[src/rtl/uart_tx_sched.sv]
// uart_tx_sched
// Two-requester frame scheduler in front of a shared UART byte transmitter.
// A granted requester's two BCD digits are captured, then sent as the frame
// ID ('A' or 'B'), the tens digit, the units digit, and an optional line
// feed. Out-of-range digits (10..15) are sent as '?'. When both requesters
// are waiting, the one not served last goes first.
//
// Ports
//   clk              system clock, rising edge
//   rst              asynchronous reset, active low
//   req_a, req_b     frame requests (level, held until the matching grant)
//   a_bcd1, a_bcd0   requester A tens / units digit
//   b_bcd1, b_bcd0   requester B tens / units digit
//   gnt_a, gnt_b     one-cycle pulse: that requester's digits were captured
//   busy             a frame is in progress (any state but IDLE)
//   tx_data          byte offered to the transmitter
//   tx_valid         tx_data is valid
//   tx_ready         transmitter takes tx_data at this edge
module uart_tx_sched #(
  parameter int LF_EN = 1
) (
  input  logic       clk,
  input  logic       rst,
  input  logic       req_a,
  input  logic [3:0] a_bcd1,
  input  logic [3:0] a_bcd0,
  input  logic       req_b,
  input  logic [3:0] b_bcd1,
  input  logic [3:0] b_bcd0,
  output logic       gnt_a,
  output logic       gnt_b,
  output logic       busy,
  output logic [7:0] tx_data,
  output logic       tx_valid,
  input  logic       tx_ready
);

  localparam logic [2:0] IDLE    = 3'd0;
  localparam logic [2:0] SEND_ID = 3'd1;
  localparam logic [2:0] SEND_HI = 3'd2;
  localparam logic [2:0] SEND_LO = 3'd3;
  localparam logic [2:0] SEND_LF = 3'd4;

  logic [2:0] state;
  logic [2:0] state_nxt;
  logic       last_b;   // last served requester: 1 = B, 0 = A
  logic       cap_b;    // requester of the frame in progress
  logic [3:0] cap_hi;
  logic [3:0] cap_lo;
  logic       win_a;
  logic       win_b;
  logic       xfer;

  function automatic logic [7:0] ascii_digit(input logic [3:0] d);
    if (d <= 4'd9) ascii_digit = 8'h30 + {4'h0, d};
    else           ascii_digit = 8'h3F;
  endfunction

  // A wins when alone, or on a tie when B was served last.
  assign win_a = req_a & (~req_b | last_b);
  assign win_b = req_b & ~win_a;

  // Valid comes from state alone, so an async reset drops it at once.
  assign tx_valid = (state != IDLE);
  assign busy     = (state != IDLE);
  assign xfer     = tx_valid & tx_ready;

  always_comb begin
    state_nxt = state;
    case (state)
      IDLE:    if (win_a | win_b) state_nxt = SEND_ID;
      SEND_ID: if (xfer) state_nxt = SEND_HI;
      SEND_HI: if (xfer) state_nxt = SEND_LO;
      SEND_LO: if (xfer) state_nxt = (LF_EN != 0) ? SEND_LF : IDLE;
      SEND_LF: if (xfer) state_nxt = IDLE;
      default: state_nxt = IDLE;
    endcase
  end

  // Captured digits only change in IDLE, so the offered byte is stable
  // for the whole time it waits on tx_ready.
  always_comb begin
    tx_data = 8'h00;
    case (state)
      SEND_ID: tx_data = cap_b ? 8'h42 : 8'h41;
      SEND_HI: tx_data = ascii_digit(cap_hi);
      SEND_LO: tx_data = ascii_digit(cap_lo);
      SEND_LF: tx_data = 8'h0A;
      default: tx_data = 8'h00;
    endcase
  end

  always_ff @(posedge clk or negedge rst) begin
    if (!rst) begin
      state  <= IDLE;
      last_b <= 1'b1;
      cap_b  <= 1'b0;
      cap_hi <= 4'h0;
      cap_lo <= 4'h0;
      gnt_a  <= 1'b0;
      gnt_b  <= 1'b0;
    end else begin
      state <= state_nxt;
      gnt_a <= (state == IDLE) & win_a;
      gnt_b <= (state == IDLE) & win_b;
      if ((state == IDLE) && (win_a || win_b)) begin
        last_b <= win_b;
        cap_b  <= win_b;
        cap_hi <= win_b ? b_bcd1 : a_bcd1;
        cap_lo <= win_b ? b_bcd0 : a_bcd0;
      end
    end
  end

endmodule

[config.mk]
export PLATFORM = ihp-sg13g2
export DESIGN_NAME = uart_tx_sched
export DESIGN_NICKNAME = d
export VERILOG_FILES = /design/src/rtl/uart_tx_sched.sv
export SDC_FILE = /design/constraint.sdc
export NUM_CORES = 1
export LEC_CHECK = 0
export ABC_AREA = 1
export BUFFER_PORTS_ARGS = -buffer_cell sg13g2_buf_2
export CAP_MARGIN = 20
export CELL_PAD_IN_SITES_DETAIL_PLACEMENT = 0
export CELL_PAD_IN_SITES_GLOBAL_PLACEMENT = 2
export CORE_MARGIN = 17
export CORE_UTILIZATION = 30
export DETAILED_ROUTE_END_ITERATION = 12
export GPL_ROUTABILITY_DRIVEN = 0
export MAX_ROUTING_LAYER = Metal4
export PLACE_DENSITY = 0.87
export SLEW_MARGIN = 5
export SYNTH_ARGS = -nofsm -noshare
export SYNTH_HDL_FRONTEND = slang
export SYNTH_SLANG_ARGS = --single-unit
[constraint.sdc]
create_clock -name clk -period 1.1 [get_ports clk]
set_input_delay 0.055 -clock clk [delete_from_list [all_inputs] [get_ports clk]]
set_output_delay 0.055 -clock clk [all_outputs]
set_load 0.02 [all_outputs]
# Word-level counts from Yosys, hierarchy flattened
# Cells that the tools add are included.
dict set report totals {
  register_bits 15
  output_inout_bits 12
}
dict set report op_classes {
  reduce_logical 5
  n_eq_ne 9
  n_lt_le_gt_ge 2
  addsub 2
  muxes 12
  bitwise_logic 9
}
# operator n
set op_table {}
lappend op_table {{7-bit one-hot mux with 4 select lines} 1}
lappend op_table {{3-bit two-way mux} 5}
lappend op_table {{3-bit one-hot mux with 5 select lines} 1}
lappend op_table {{6-bit by 4-bit adder with 7-bit output, first input constant} 2}
lappend op_table {{7-bit two-way mux} 2}
lappend op_table {{2-bit inequality test, second input constant} 5}
lappend op_table {{4-bit less-or-equal comparator, second input constant} 2}
lappend op_table {{4-bit two-way mux} 2}
lappend op_table {{3-bit by 2-bit == test with 1-bit output, second input constant} 2}
lappend op_table {{1-bit bitwise AND} 5}
lappend op_table {{5-bit AND reduction} 1}
lappend op_table {{3-bit by 1-bit == test with 1-bit output, second input constant} 1}
lappend op_table {{3-bit == test, second input constant} 1}
lappend op_table {{3-bit logical NOT} 1}
lappend op_table {{3-bit nonzero test} 1}
lappend op_table {{2-bit two-way mux} 1}
lappend op_table {{1-bit inverter} 2}
lappend op_table {{1-bit OR} 2}
lappend op_table {{1-bit logical AND} 1}
lappend op_table {{1-bit logical OR} 1}

# Longest topological paths before layout
# Gate-level depths: netlist of the first run.
dict set report logic_depth {
  ltp_word 8
  ltp_mapped 7
  ltp_nobuf 7
}

# Least setup slack after synthesis of the first run
# OpenSTA, ideal clock, no wires.
dict set report synth_timing {
  path_kind {reg-to-reg}
  from {register state[2]}
  to {register cap_hi[2]}
  t_required_ps 980
  path_stages_with_launch 7
  path_slack_ps 165
  period_less_slack_ps 935
  t_arrival_ps 815
  setup_ps 120
  cell_sequence {dfrbpq_1 nor2_2 nand2_2 a21oi_2 buf_8 nor2_2 a21oi_2}
}
dict set report synth_via {
  elab_chain_cells 2
}
# item line
set synth_lines {}
lappend synth_lines {{from (decl)} 44} ;# logic [2:0] state;
lappend synth_lines {{from (signal assigned)} 103} ;# state <= state_nxt;
lappend synth_lines {{3-bit logical NOT} 106} ;# if ((state == IDLE) && (win_a || win_b)) begin
lappend synth_lines {{1-bit logical AND} 106}
lappend synth_lines {{to (signal assigned)} 109} ;# cap_hi <= win_b ? b_bcd1 : a_bcd1;
lappend synth_lines {{to (decl)} 48} ;# logic [3:0] cap_hi;
# Every way passes these cells.
# A chain may end at the register's enable or synchronous reset.

# Final worst setup path of the first run
dict set report layout_timing {
  from {register state[0]}
  to {output tx_data[1]}
}
dict set report layout_via {
  elab_chain_cells 2
  elab_cells_between_ends 5
  cone_classes {eq/ne: 4; mux: 1}
}
# item line
set layout_lines {}
lappend layout_lines {{3-bit == test, or another cell as far along} 84} ;# case (state)
lappend layout_lines {{7-bit one-hot mux with 4 select lines (*)} 84}
lappend layout_lines {{to (decl)} 33} ;# output logic [7:0] tx_data,
# Every way passes the cells marked *; elsewhere a longest branch is shown, timed or not.

==> reports/results.ini, run 1 <==
[sta]
fin_setup_tns_ns = 0
fin_ws_ns = 0.0924
relSlewSlack_pct = 91.4
max_freq_mhz = 992
setup_viol = 0
finalHoldViolations = 0
finClkSkew_ns = 0.000483
fin_crit_sh_pct = 91.6
drv_fanout = 0
drv_slew = 0
tightest_slew_ns = 0.216
period_needed_ns = 1.01

[grt]
grt_first_pass_wirelength_um = 4920
grt_usage_pct = 5.75
grt_max_degree = 9
grt_pass1_vias = 829
grt-ovfl-total = 0
antenna_found_initial = 0

[clocking]
insertion_delay_ns = 0.18
h-tree-depth = 2
cts_tree = built
hold_buffers = 0
clk_path_buf_depth = 2
cts.sinks = 15
numCtsBuffers = 5
root_buffer = buf_4
clk_pin_slew_worst_paths_ns = 0.03

[worst_setup_path]
path_class = flip-flop to output pin
reg2reg_from = state[2]$_DFFE_PN0P_
crit_path_end = tx_data[1]
r2r-end = state[2]$_DFFE_PN0P_
path_max_fanout = 4
startpoint = state[0]$_DFFE_PN0P_
crit_path_end_kind = output pin
worst_r2r_path_depth = 8
cp.required_ns = 1.04
crit_arrival_ns = 0.95
regToRegSetupSlack_ns = 0.12
worst_setup_path_start_kind = flip-flop

[pwr]
peakVddDrop_mv = 14.8
power.share.combinational_pct = 41.1
p_switching_mw = 0.847
pwr-share-clk_pct = 11.7
p_per_area_nw_per_um2 = 1260
p_sw_share_pct = 34.0
p_int_mw = 1.64
finalPower_mw = 2.49
leakage_nw = 187
p_seq_share_pct = 47.2

[detailed_routing]
avgRoutedWirePerCell_um = 20.4
drt_wl_total_um = 3140
first_pass_iters = 4
routed-wl-metal3_um = 1380
vias_per_cell = 5.19
metal4WireLength_um = 33
via_count = 800
drtAntennaViolNets = 0
drt-metal2-wl_um = 1720
drc_errors = 0
drt_iter0_drc = 23

[place]
dp_hpwl_um = 2550
port_buffers = 31
dp.cells = 141
dpl-instance-area_um2 = 1830
preCtsSetupSlack_ns = 0.0719

[synthesis]
yosys_warnings = 1
synth_area_leaders = dfrbpq_1 (47%), o21ai_1 (9.3%), a21oi_1 (5.8%)
synthFlopType = dfrbpq_1
ys_ff_latch = 15
syn_area_per_cell_um2 = 14.3
ys_seq_area_share_pct = 47.3
synth_top_cell_area_share_pct = 47.3
synthTopCellsByCount = o21ai_1 (16), dfrbpq_1 (15), nand2_1 (12)
synth_area_leader_cell = dfrbpq_1
synth_most_common_cell = o21ai_1
synth_area_um2 = 1550
syn_inst = 109
synth_nets = 130
post_synth_num_cell_types = 20

[die]
row_count = 18
core_um2 = 4870
fp.dieArea_um2 = 11200
die_y_um = 106
start_util_pct = 32.0
die_width_um = 106
ios = 33
taps = 0

[cells_and_area]
fin_cells = 154
layout.nets = 176
seq_area_um2 = 735
stdcell_area_um2 = 1970
diodes = 0
synthToLayoutAreaGrowth_pct = 26.7
multi_input_area_um2 = 699
drive_above_1_share_pct = 32.5
fill_cells = 335

[min_path]
min_from = a_bcd1[0]
min-delay-path-class = input pin to flip-flop

[flow_run]
cap_violations = 0

[outcome]
outcome = finished clean

## through the flow
stage          util, %  hold slack [ns]
5_1_grt           40.5            0.109
6_report          40.5            0.115
4_1_cts           39.3            0.109
2_1_floorplan        -            0.152
3_3_place_gp      37.6            0.294
3_5_place_dp      37.6            0.296
## repair_timing
| item | CTS | global route |
|---|---|---|
| resized for setup | 1 | 1 |
| pin swaps | 0 | 1 |
| endpoints found under the setup margin | 1 | 6 |
| setup buffers | 0 | 7 |
## layout make-up
cell class / instances / share of cell area [%]
sequential: 15 / 37.3
multi-input combinational: 77 / 35.5
timing repair buffer: 44 / 19.5
clock buffer: 5 / 3.68
inverter: 11 / 3.41
tie: 1 / 0.368
clock inverter: 1 / 0.276
## cell families (layout without fill, tap and decap cells)
kind of cell	after synthesis	in the layout	share of synthesized area, %
buffers and inverters	16	61	7.82
flip-flops	15	15	47.3
other	1	1	0.467
AND/OR/NAND/NOR	46	46	24.7
AO/OA/AOI/OAI	31	31	19.7
## worst min path at each step
stage,to,slack [ns],depth (start not counted)
floorplan,cap_b$_DFFE_PN0P_,0.15,0
global placement,gnt_a$_DFF_PN0_,0.29,3
detailed placement,gnt_b$_DFF_PN0_,0.30,1
CTS,cap_hi[3]$_DFFE_PN0P_,0.11,3
global route,cap_hi[3]$_DFFE_PN0P_,0.11,3
finish,cap_hi[0]$_DFFE_PN0P_,0.11,3
## cell usage in the layout, fill, tap and decap left out, types with 3 or more instances in the layout
master    count
inv_1        10
nor2_1       11
a21oi_1      10
buf_2        32
dfrbpq_1     15
nand2b_1      9
o21ai_1      16
buf_4         6
buf_1        11
nand2_1      12
nor2_2        3
nand3_1       5
a21oi_2       4
## registers in the layout, indices dropped and copies added, names as in the netlist
signal	count
last_b	1
cap_hi	4
state	3
cap_b	1
gnt_a	1
gnt_b	1
cap_lo	4
## critical path, stage by stage (launching register included)
cell      delay, ns
dfrbpq_1       0.22
inv_1          0.08
nor3_1         0.19
a21oi_1        0.12
nand3_1        0.06
buf_2          0.10
## power by group through the flow
stage	clock (mW)	combinational [mW]	sequential [mW]
after detailed placement	0	0.971	1.19
after floorplan	0	0.675	1.16
after global routing	0.320	1.16	1.21
after global placement	0	0.960	1.18
final	0.291	1.02	1.18
after CTS	0.303	0.981	1.18
## routing by layer
| layer | GRT usage (%) | vias to the layer above | part of all wire, % |
|---|---|---|---|
| Metal5 | - | - | 0 |
| Metal4 | 0.0873 | 0 | 1.1 |
| Metal3 | 6.13 | 11 | 44 |
| Metal2 | 10.9 | 334 | 55 |
| Metal1 | - | 455 | - |
Power figures use the tool's default switching activity.
==> run 2, diff against run 1 <==
==> constraint.sdc (replaced) <==
create_clock -name clk -period 1 [get_ports clk]
set_input_delay 0.05 -clock clk [delete_from_list [all_inputs] [get_ports clk]]
set_output_delay 0.05 -clock clk [all_outputs]
set_load 0.02 [all_outputs]
==> run 2 against run 1 <==
Against the previous run: clock power is 10% higher; die area did not move; total power is 12% higher; combinational power up 16%; routed wire length rose by 1.0%; first-iteration DRC count increased by 61%; largest power group unchanged; highest routed layer unchanged.
==> reports/results.ini, run 2 (synthesized netlist as in run 1, its figures left out) <==
[outcome]
outcome = finished clean

[pwr]
peakVddDrop_mv = 12.8
leakage_nw = 184
p_per_area_nw_per_um2 = 1370
finalPower_mw = 2.80

[cells_and_area]
largestRegisters = cap_hi: 4 flops, cap_lo: 4 flops, state: 3 flops
diodes = 0
layout.nets = 183
drive_above_1_share_pct = 36.6
layout_commonest_cell = buf_2
final_util_pct = 41.9
synthToLayoutAreaGrowth_pct = 31.3
fill_cells = 318
final_cell_mix = buf_2 (36), o21ai_1 (16), buf_1 (15)

[grt]
grt_first_pass_wirelength_um = 4820
grt-ovfl-total = 0
grt_max_degree = 9
grt_usage_pct = 5.58
antenna_found_initial = 0
grt_pass1_vias = 823

[clocking]
hold_buffers = 0
clk_path_buf_depth = 2
h-tree-depth = 2
cts_tree = built
root_buffer = buf_4
numCtsBuffers = 5
insertion_delay_ns = 0.18
cts.sinks = 15
clk_pin_slew_worst_paths_ns = 0.04

[sta]
max_freq_mhz = 1030
setup_viol = 0
finClkSkew_ns = 0.00329
rsz0062_at_grt = yes
relSlewSlack_pct = 92.8
finalHoldViolations = 0
drv_fanout = 0
hold_slack_ns = 0.104
fin_crit_sh_pct = 96.7
drv_slew = 0
period_needed_ns = 0.967
tightest_slew_ns = 0.181

[detailed_routing]
drtAntennaViolNets = 0
via_count = 838
first_pass_iters = 4
drc_errors = 0
drt_wl_total_um = 3170
vias_per_cell = 5.20
avgRoutedWirePerCell_um = 19.7
drt_iter0_drc = 37

[place]
port_buffers = 31
dp_hpwl_um = 2510

[die]
ios = 33
taps = 0
die_width_um = 106
row_count = 18
core_um2 = 4870
die_y_um = 106
start_util_pct = 32.0
fp.dieArea_um2 = 11200

[worst_setup_path]
path_max_fanout = 5
path_class = flip-flop to output pin
worst_setup_path_start_kind = flip-flop
cp.required_ns = 0.95
crit_arrival_ns = 0.92
crit_path_end_kind = output pin

[min_path]
min-delay-path-class = input pin to flip-flop

[flow_run]
cap_violations = 0

-- run 2: cell types whose count changed in the layout (fill, tap and decap cells not counted), sizes merged --
cell / previous run / this run
buf: 49 / 56
-- run 2: cell type report --
| cell class | instances | area (um2) | share of cell area [%] |
|---|---|---|---|
| clock buffer | 5 | 72.6 | 3.56 |
| clock inverter | 1 | 5.44 | 0.267 |
| inverter | 11 | 67.1 | 3.29 |
| multi-input combinational | 77 | 713 | 34.9 |
| sequential | 15 | 740 | 36.3 |
| tie | 1 | 7.26 | 0.356 |
| timing repair buffer | 51 | 435 | 21.3 |
-- run 2: worst max-delay path: stages (launching register included) --
cell and delay, ns:
dfrbpq_2 0.20, inv_1 0.08, nor3_2 0.10, buf_2 0.12, a21oi_1 0.07, o21ai_1 0.05
buf_2 0.12
-- run 2: path summary, 6_finish.rpt --
kind | startpoint | end | slack (ns) | cells after the start
max | state[0]$_DFFE_PN0P_ | tx_data[3] | 0.03 | 6
min reg2reg | cap_hi[0]$_DFFE_PN0P_ | cap_hi[0]$_DFFE_PN0P_ | 0.31 | 2
min | a_bcd0[2] | cap_lo[2]$_DFFE_PN0P_ | 0.10 | 3
max in group asynchronous | rst | cap_hi[3]$_DFFE_PN0P_ | 0.68 | 2
max reg2reg | state[2]$_DFFE_PN0P_ | state[2]$_DFFE_PN0P_ | 0.06 | 8
min in group asynchronous | rst | gnt_b$_DFF_PN0_ | 0.12 | 1
-- run 2: routing by layer --
metal | part of all wire [%] | track usage [%] | vias to the layer above | wire length, um
Metal2 | 54 | 10.7 | 351 | 1710
Metal4 | 3.4 | 0 | 0 | 108
Metal3 | 42 | 5.97 | 17 | 1350
Metal5 | 0 | - | - | 0
Metal1 | - | - | 470 | -
-- run 2: where the power goes --
part	total (mW)	switching, mW	internal, mW
logic	1.18	0.696	0.481
registers	1.30	0.124	1.18
clock network	0.320	0.134	0.186
-- run 2: repair_timing --
item / in CTS / in global routing
endpoints found under the setup margin: 1 / 12
setup buffers: 1 / 9
pin swaps: 0 / 2
gates resized for setup: 2 / 6
-- run 2: per-stage QoR --
| stage | TNS, ns | worst slack (ns) | instances | cell area, um2 |
|---|---|---|---|---|
| 2_1_floorplan | 0 | 0.0647 | 109 | 1550 |
| 3_3_place_gp | 0 | 0.101 | 145 | 1860 |
| 3_5_place_dp | 0 | 0.0491 | 145 | 1860 |
| 4_1_cts | 0 | 0.00376 | 152 | 1950 |
| 5_1_grt | -0.0556 | -0.0375 | 161 | 2040 |
| 6_report | 0 | 0.0331 | 161 | 2040 |
==> run 3, diff against run 2 <==
--- a/config.mk
+++ b/config.mk
@@ -11,11 +11,11 @@
 export CELL_PAD_IN_SITES_DETAIL_PLACEMENT = 0
 export CELL_PAD_IN_SITES_GLOBAL_PLACEMENT = 2
 export CORE_MARGIN = 17
-export CORE_UTILIZATION = 30
+export CORE_UTILIZATION = 27
 export DETAILED_ROUTE_END_ITERATION = 12
 export GPL_ROUTABILITY_DRIVEN = 0
 export MAX_ROUTING_LAYER = Metal4
-export PLACE_DENSITY = 0.87
+export PLACE_DENSITY = 0.83
 export SLEW_MARGIN = 5
 export SYNTH_ARGS = -nofsm -noshare
 export SYNTH_HDL_FRONTEND = slang
==> constraint.sdc (replaced) <==
create_clock -name clk -period 0.8 [get_ports clk]
set_input_delay 0.04 -clock clk [delete_from_list [all_inputs] [get_ports clk]]
set_output_delay 0.04 -clock clk [all_outputs]
set_load 0.02 [all_outputs]
==> run 3 against run 2 <==
Against the previous run: the flow now finishes with violations (setup timing); die area rose by 7.5%; count of clock-buffer cells in the layout rose by 2; total power increased by 46%; sequential power rose by 26%; via count rose by 1.2%; first-iteration DRC count shrank 24%; utilization up 0.59 points; global-route usage up 0.28 points; largest cell class is now multi-input gates.
==> reports/results.ini, run 3 (synthesized netlist as in run 1, its figures left out) <==
[pwr]
p_switching_mw = 1.40
p_seq_share_pct = 40.2
finalPower_mw = 4.10
p_per_area_nw_per_um2 = 1780
pwr-share-clk_pct = 11.1
power.share.combinational_pct = 48.7
p_int_mw = 2.70
leakage_nw = 204
p_sw_share_pct = 34.2
peakVddDrop_mv = 9.13

[grt]
grt-ovfl-total = 0
grt_max_degree = 9
grt_usage_pct = 5.87
grt_first_pass_wirelength_um = 5590
grt_pass1_vias = 950
antenna_found_initial = 0

[detailed_routing]
drtAntennaViolNets = 0
vias_per_cell = 4.96
drt_iter0_drc = 28
drt_wl_total_um = 3470
via_count = 848
first_pass_iters = 3
drc_errors = 0
avgRoutedWirePerCell_um = 20.3

[cells_and_area]
layout.nets = 191
final_util_pct = 42.5
synthToLayoutAreaGrowth_pct = 48.1
fin_cells = 171
diodes = 0
fill_cells = 368
layout_commonest_cell = buf_2
stdcell_area_um2 = 2300
drive_above_1_share_pct = 52.6
final_cell_mix = buf_2 (40), o21ai_1 (16), buf_1 (15)
largestRegisters = cap_hi: 4 flops, cap_lo: 4 flops, state: 3 flops

[worst_setup_path]
worst_setup_path_start_kind = flip-flop
crit_arrival_ns = 0.89
cp.required_ns = 0.76
path_max_fanout = 4
path_class = flip-flop to output pin
crit_path_end_kind = output pin

[sta]
finClkSkew_ns = 0.00629
tightest_slew_ns = 0.154
fin_ws_ns = -0.126
relSlewSlack_pct = 93.9
drv_slew = 0
period_needed_ns = 0.926
fin_crit_sh_pct = 116
rsz0062_at_grt = yes
finalHoldViolations = 0
setup_viol = 17
drv_fanout = 0
max_freq_mhz = 1080

[place]
preCtsSetupSlack_ns = -0.0700
dp.cells = 151
port_buffers = 31
dp_hpwl_um = 2630
dpl-instance-area_um2 = 1920

[die]
ios = 33
fp.dieArea_um2 = 12100
core_um2 = 5410
start_util_pct = 28.7
taps = 0
row_count = 19
die_y_um = 110
die_width_um = 110

[min_path]
min-delay-path-class = input pin to flip-flop

[clocking]
insertion_delay_ns = 0.18
cts_tree = built
hold_buffers = 0
clk_pin_slew_worst_paths_ns = 0.04
h-tree-depth = 2
root_buffer = buf_4
clk_path_buf_depth = 2
numCtsBuffers = 5
cts.sinks = 15

[flow_run]
cap_violations = 0

[outcome]
violations = setup timing
outcome = finished with violations

[run 3: cell types whose count changed in the layout (fill, tap and decap cells not counted), sizes merged]
cell  before  now
buf       56   66
[run 3: routing by layer]
layer | vias to the layer above | global-route usage (%) | routed length, um
Metal1 | 489 | - | -
Metal2 | 355 | 10.7 | 1960
Metal3 | 4 | 6.63 | 1500
Metal4 | 0 | 0 | 5
Metal5 | - | - | 0
[run 3: repair_timing]
action	in CTS	in global routing
gates resized for setup	24	23
pin swaps	10	5
endpoints found under the hold margin	0	0
setup buffers	10	5
setup endpoints to repair	18	21
[run 3: path summary, 6_finish.rpt]
kind | from | to | slack (ns) | cells after the start
min | req_a | gnt_a$_DFF_PN0_ | 0.07 | 3
max reg2reg | state[2]$_DFFE_PN0P_ | state[1]$_DFFE_PN0P_ | -0.09 | 7
max in group asynchronous | rst | state[1]$_DFFE_PN0P_ | 0.49 | 2
max | state[2]$_DFFE_PN0P_ | tx_data[6] | -0.13 | 5
min reg2reg | cap_hi[3]$_DFFE_PN0P_ | cap_hi[3]$_DFFE_PN0P_ | 0.31 | 2
min in group asynchronous | rst | cap_hi[0]$_DFFE_PN0P_ | 0.11 | 1
[run 3: worst max-delay path, stage by stage, from the launching register on]
cell and delay (ns):
dfrbpq_2 0.21, buf_2 0.09, nor3_2 0.14, buf_2 0.12, buf_1 0.06, buf_2 0.09
[run 3: metrics by stage]
stage	TNS, ns	hold WS [ns]
floorplan	-1.34	0.137
global placement	-0.417	0.275
detailed placement	-0.567	0.276
CTS	-0.745	0.0735
global route	-2.84	0.0725
finish	-1.19	0.0685
[run 3: final cells by class]
| type | instances | area [um2] | area share [%] |
|---|---|---|---|
| timing repair buffer | 59 | 599 | 26.0 |
| tie | 1 | 7.26 | 0.315 |
| sequential | 15 | 742 | 32.2 |
| clock buffer | 7 | 87.1 | 3.78 |
| clock inverter | 1 | 5.44 | 0.236 |
| multi-input combinational | 77 | 778 | 33.8 |
| inverter | 11 | 83.5 | 3.62 |
[run 3: power groups by stage]
stage	Sequential, mW	Clock, mW	Combinational, mW
global route	1.68	0.510	2.20
global placement	1.62	0	1.43
finish	1.64	0.456	2.00
detailed placement	1.62	0	1.44
floorplan	1.60	0	0.926
CTS	1.63	0.458	1.73
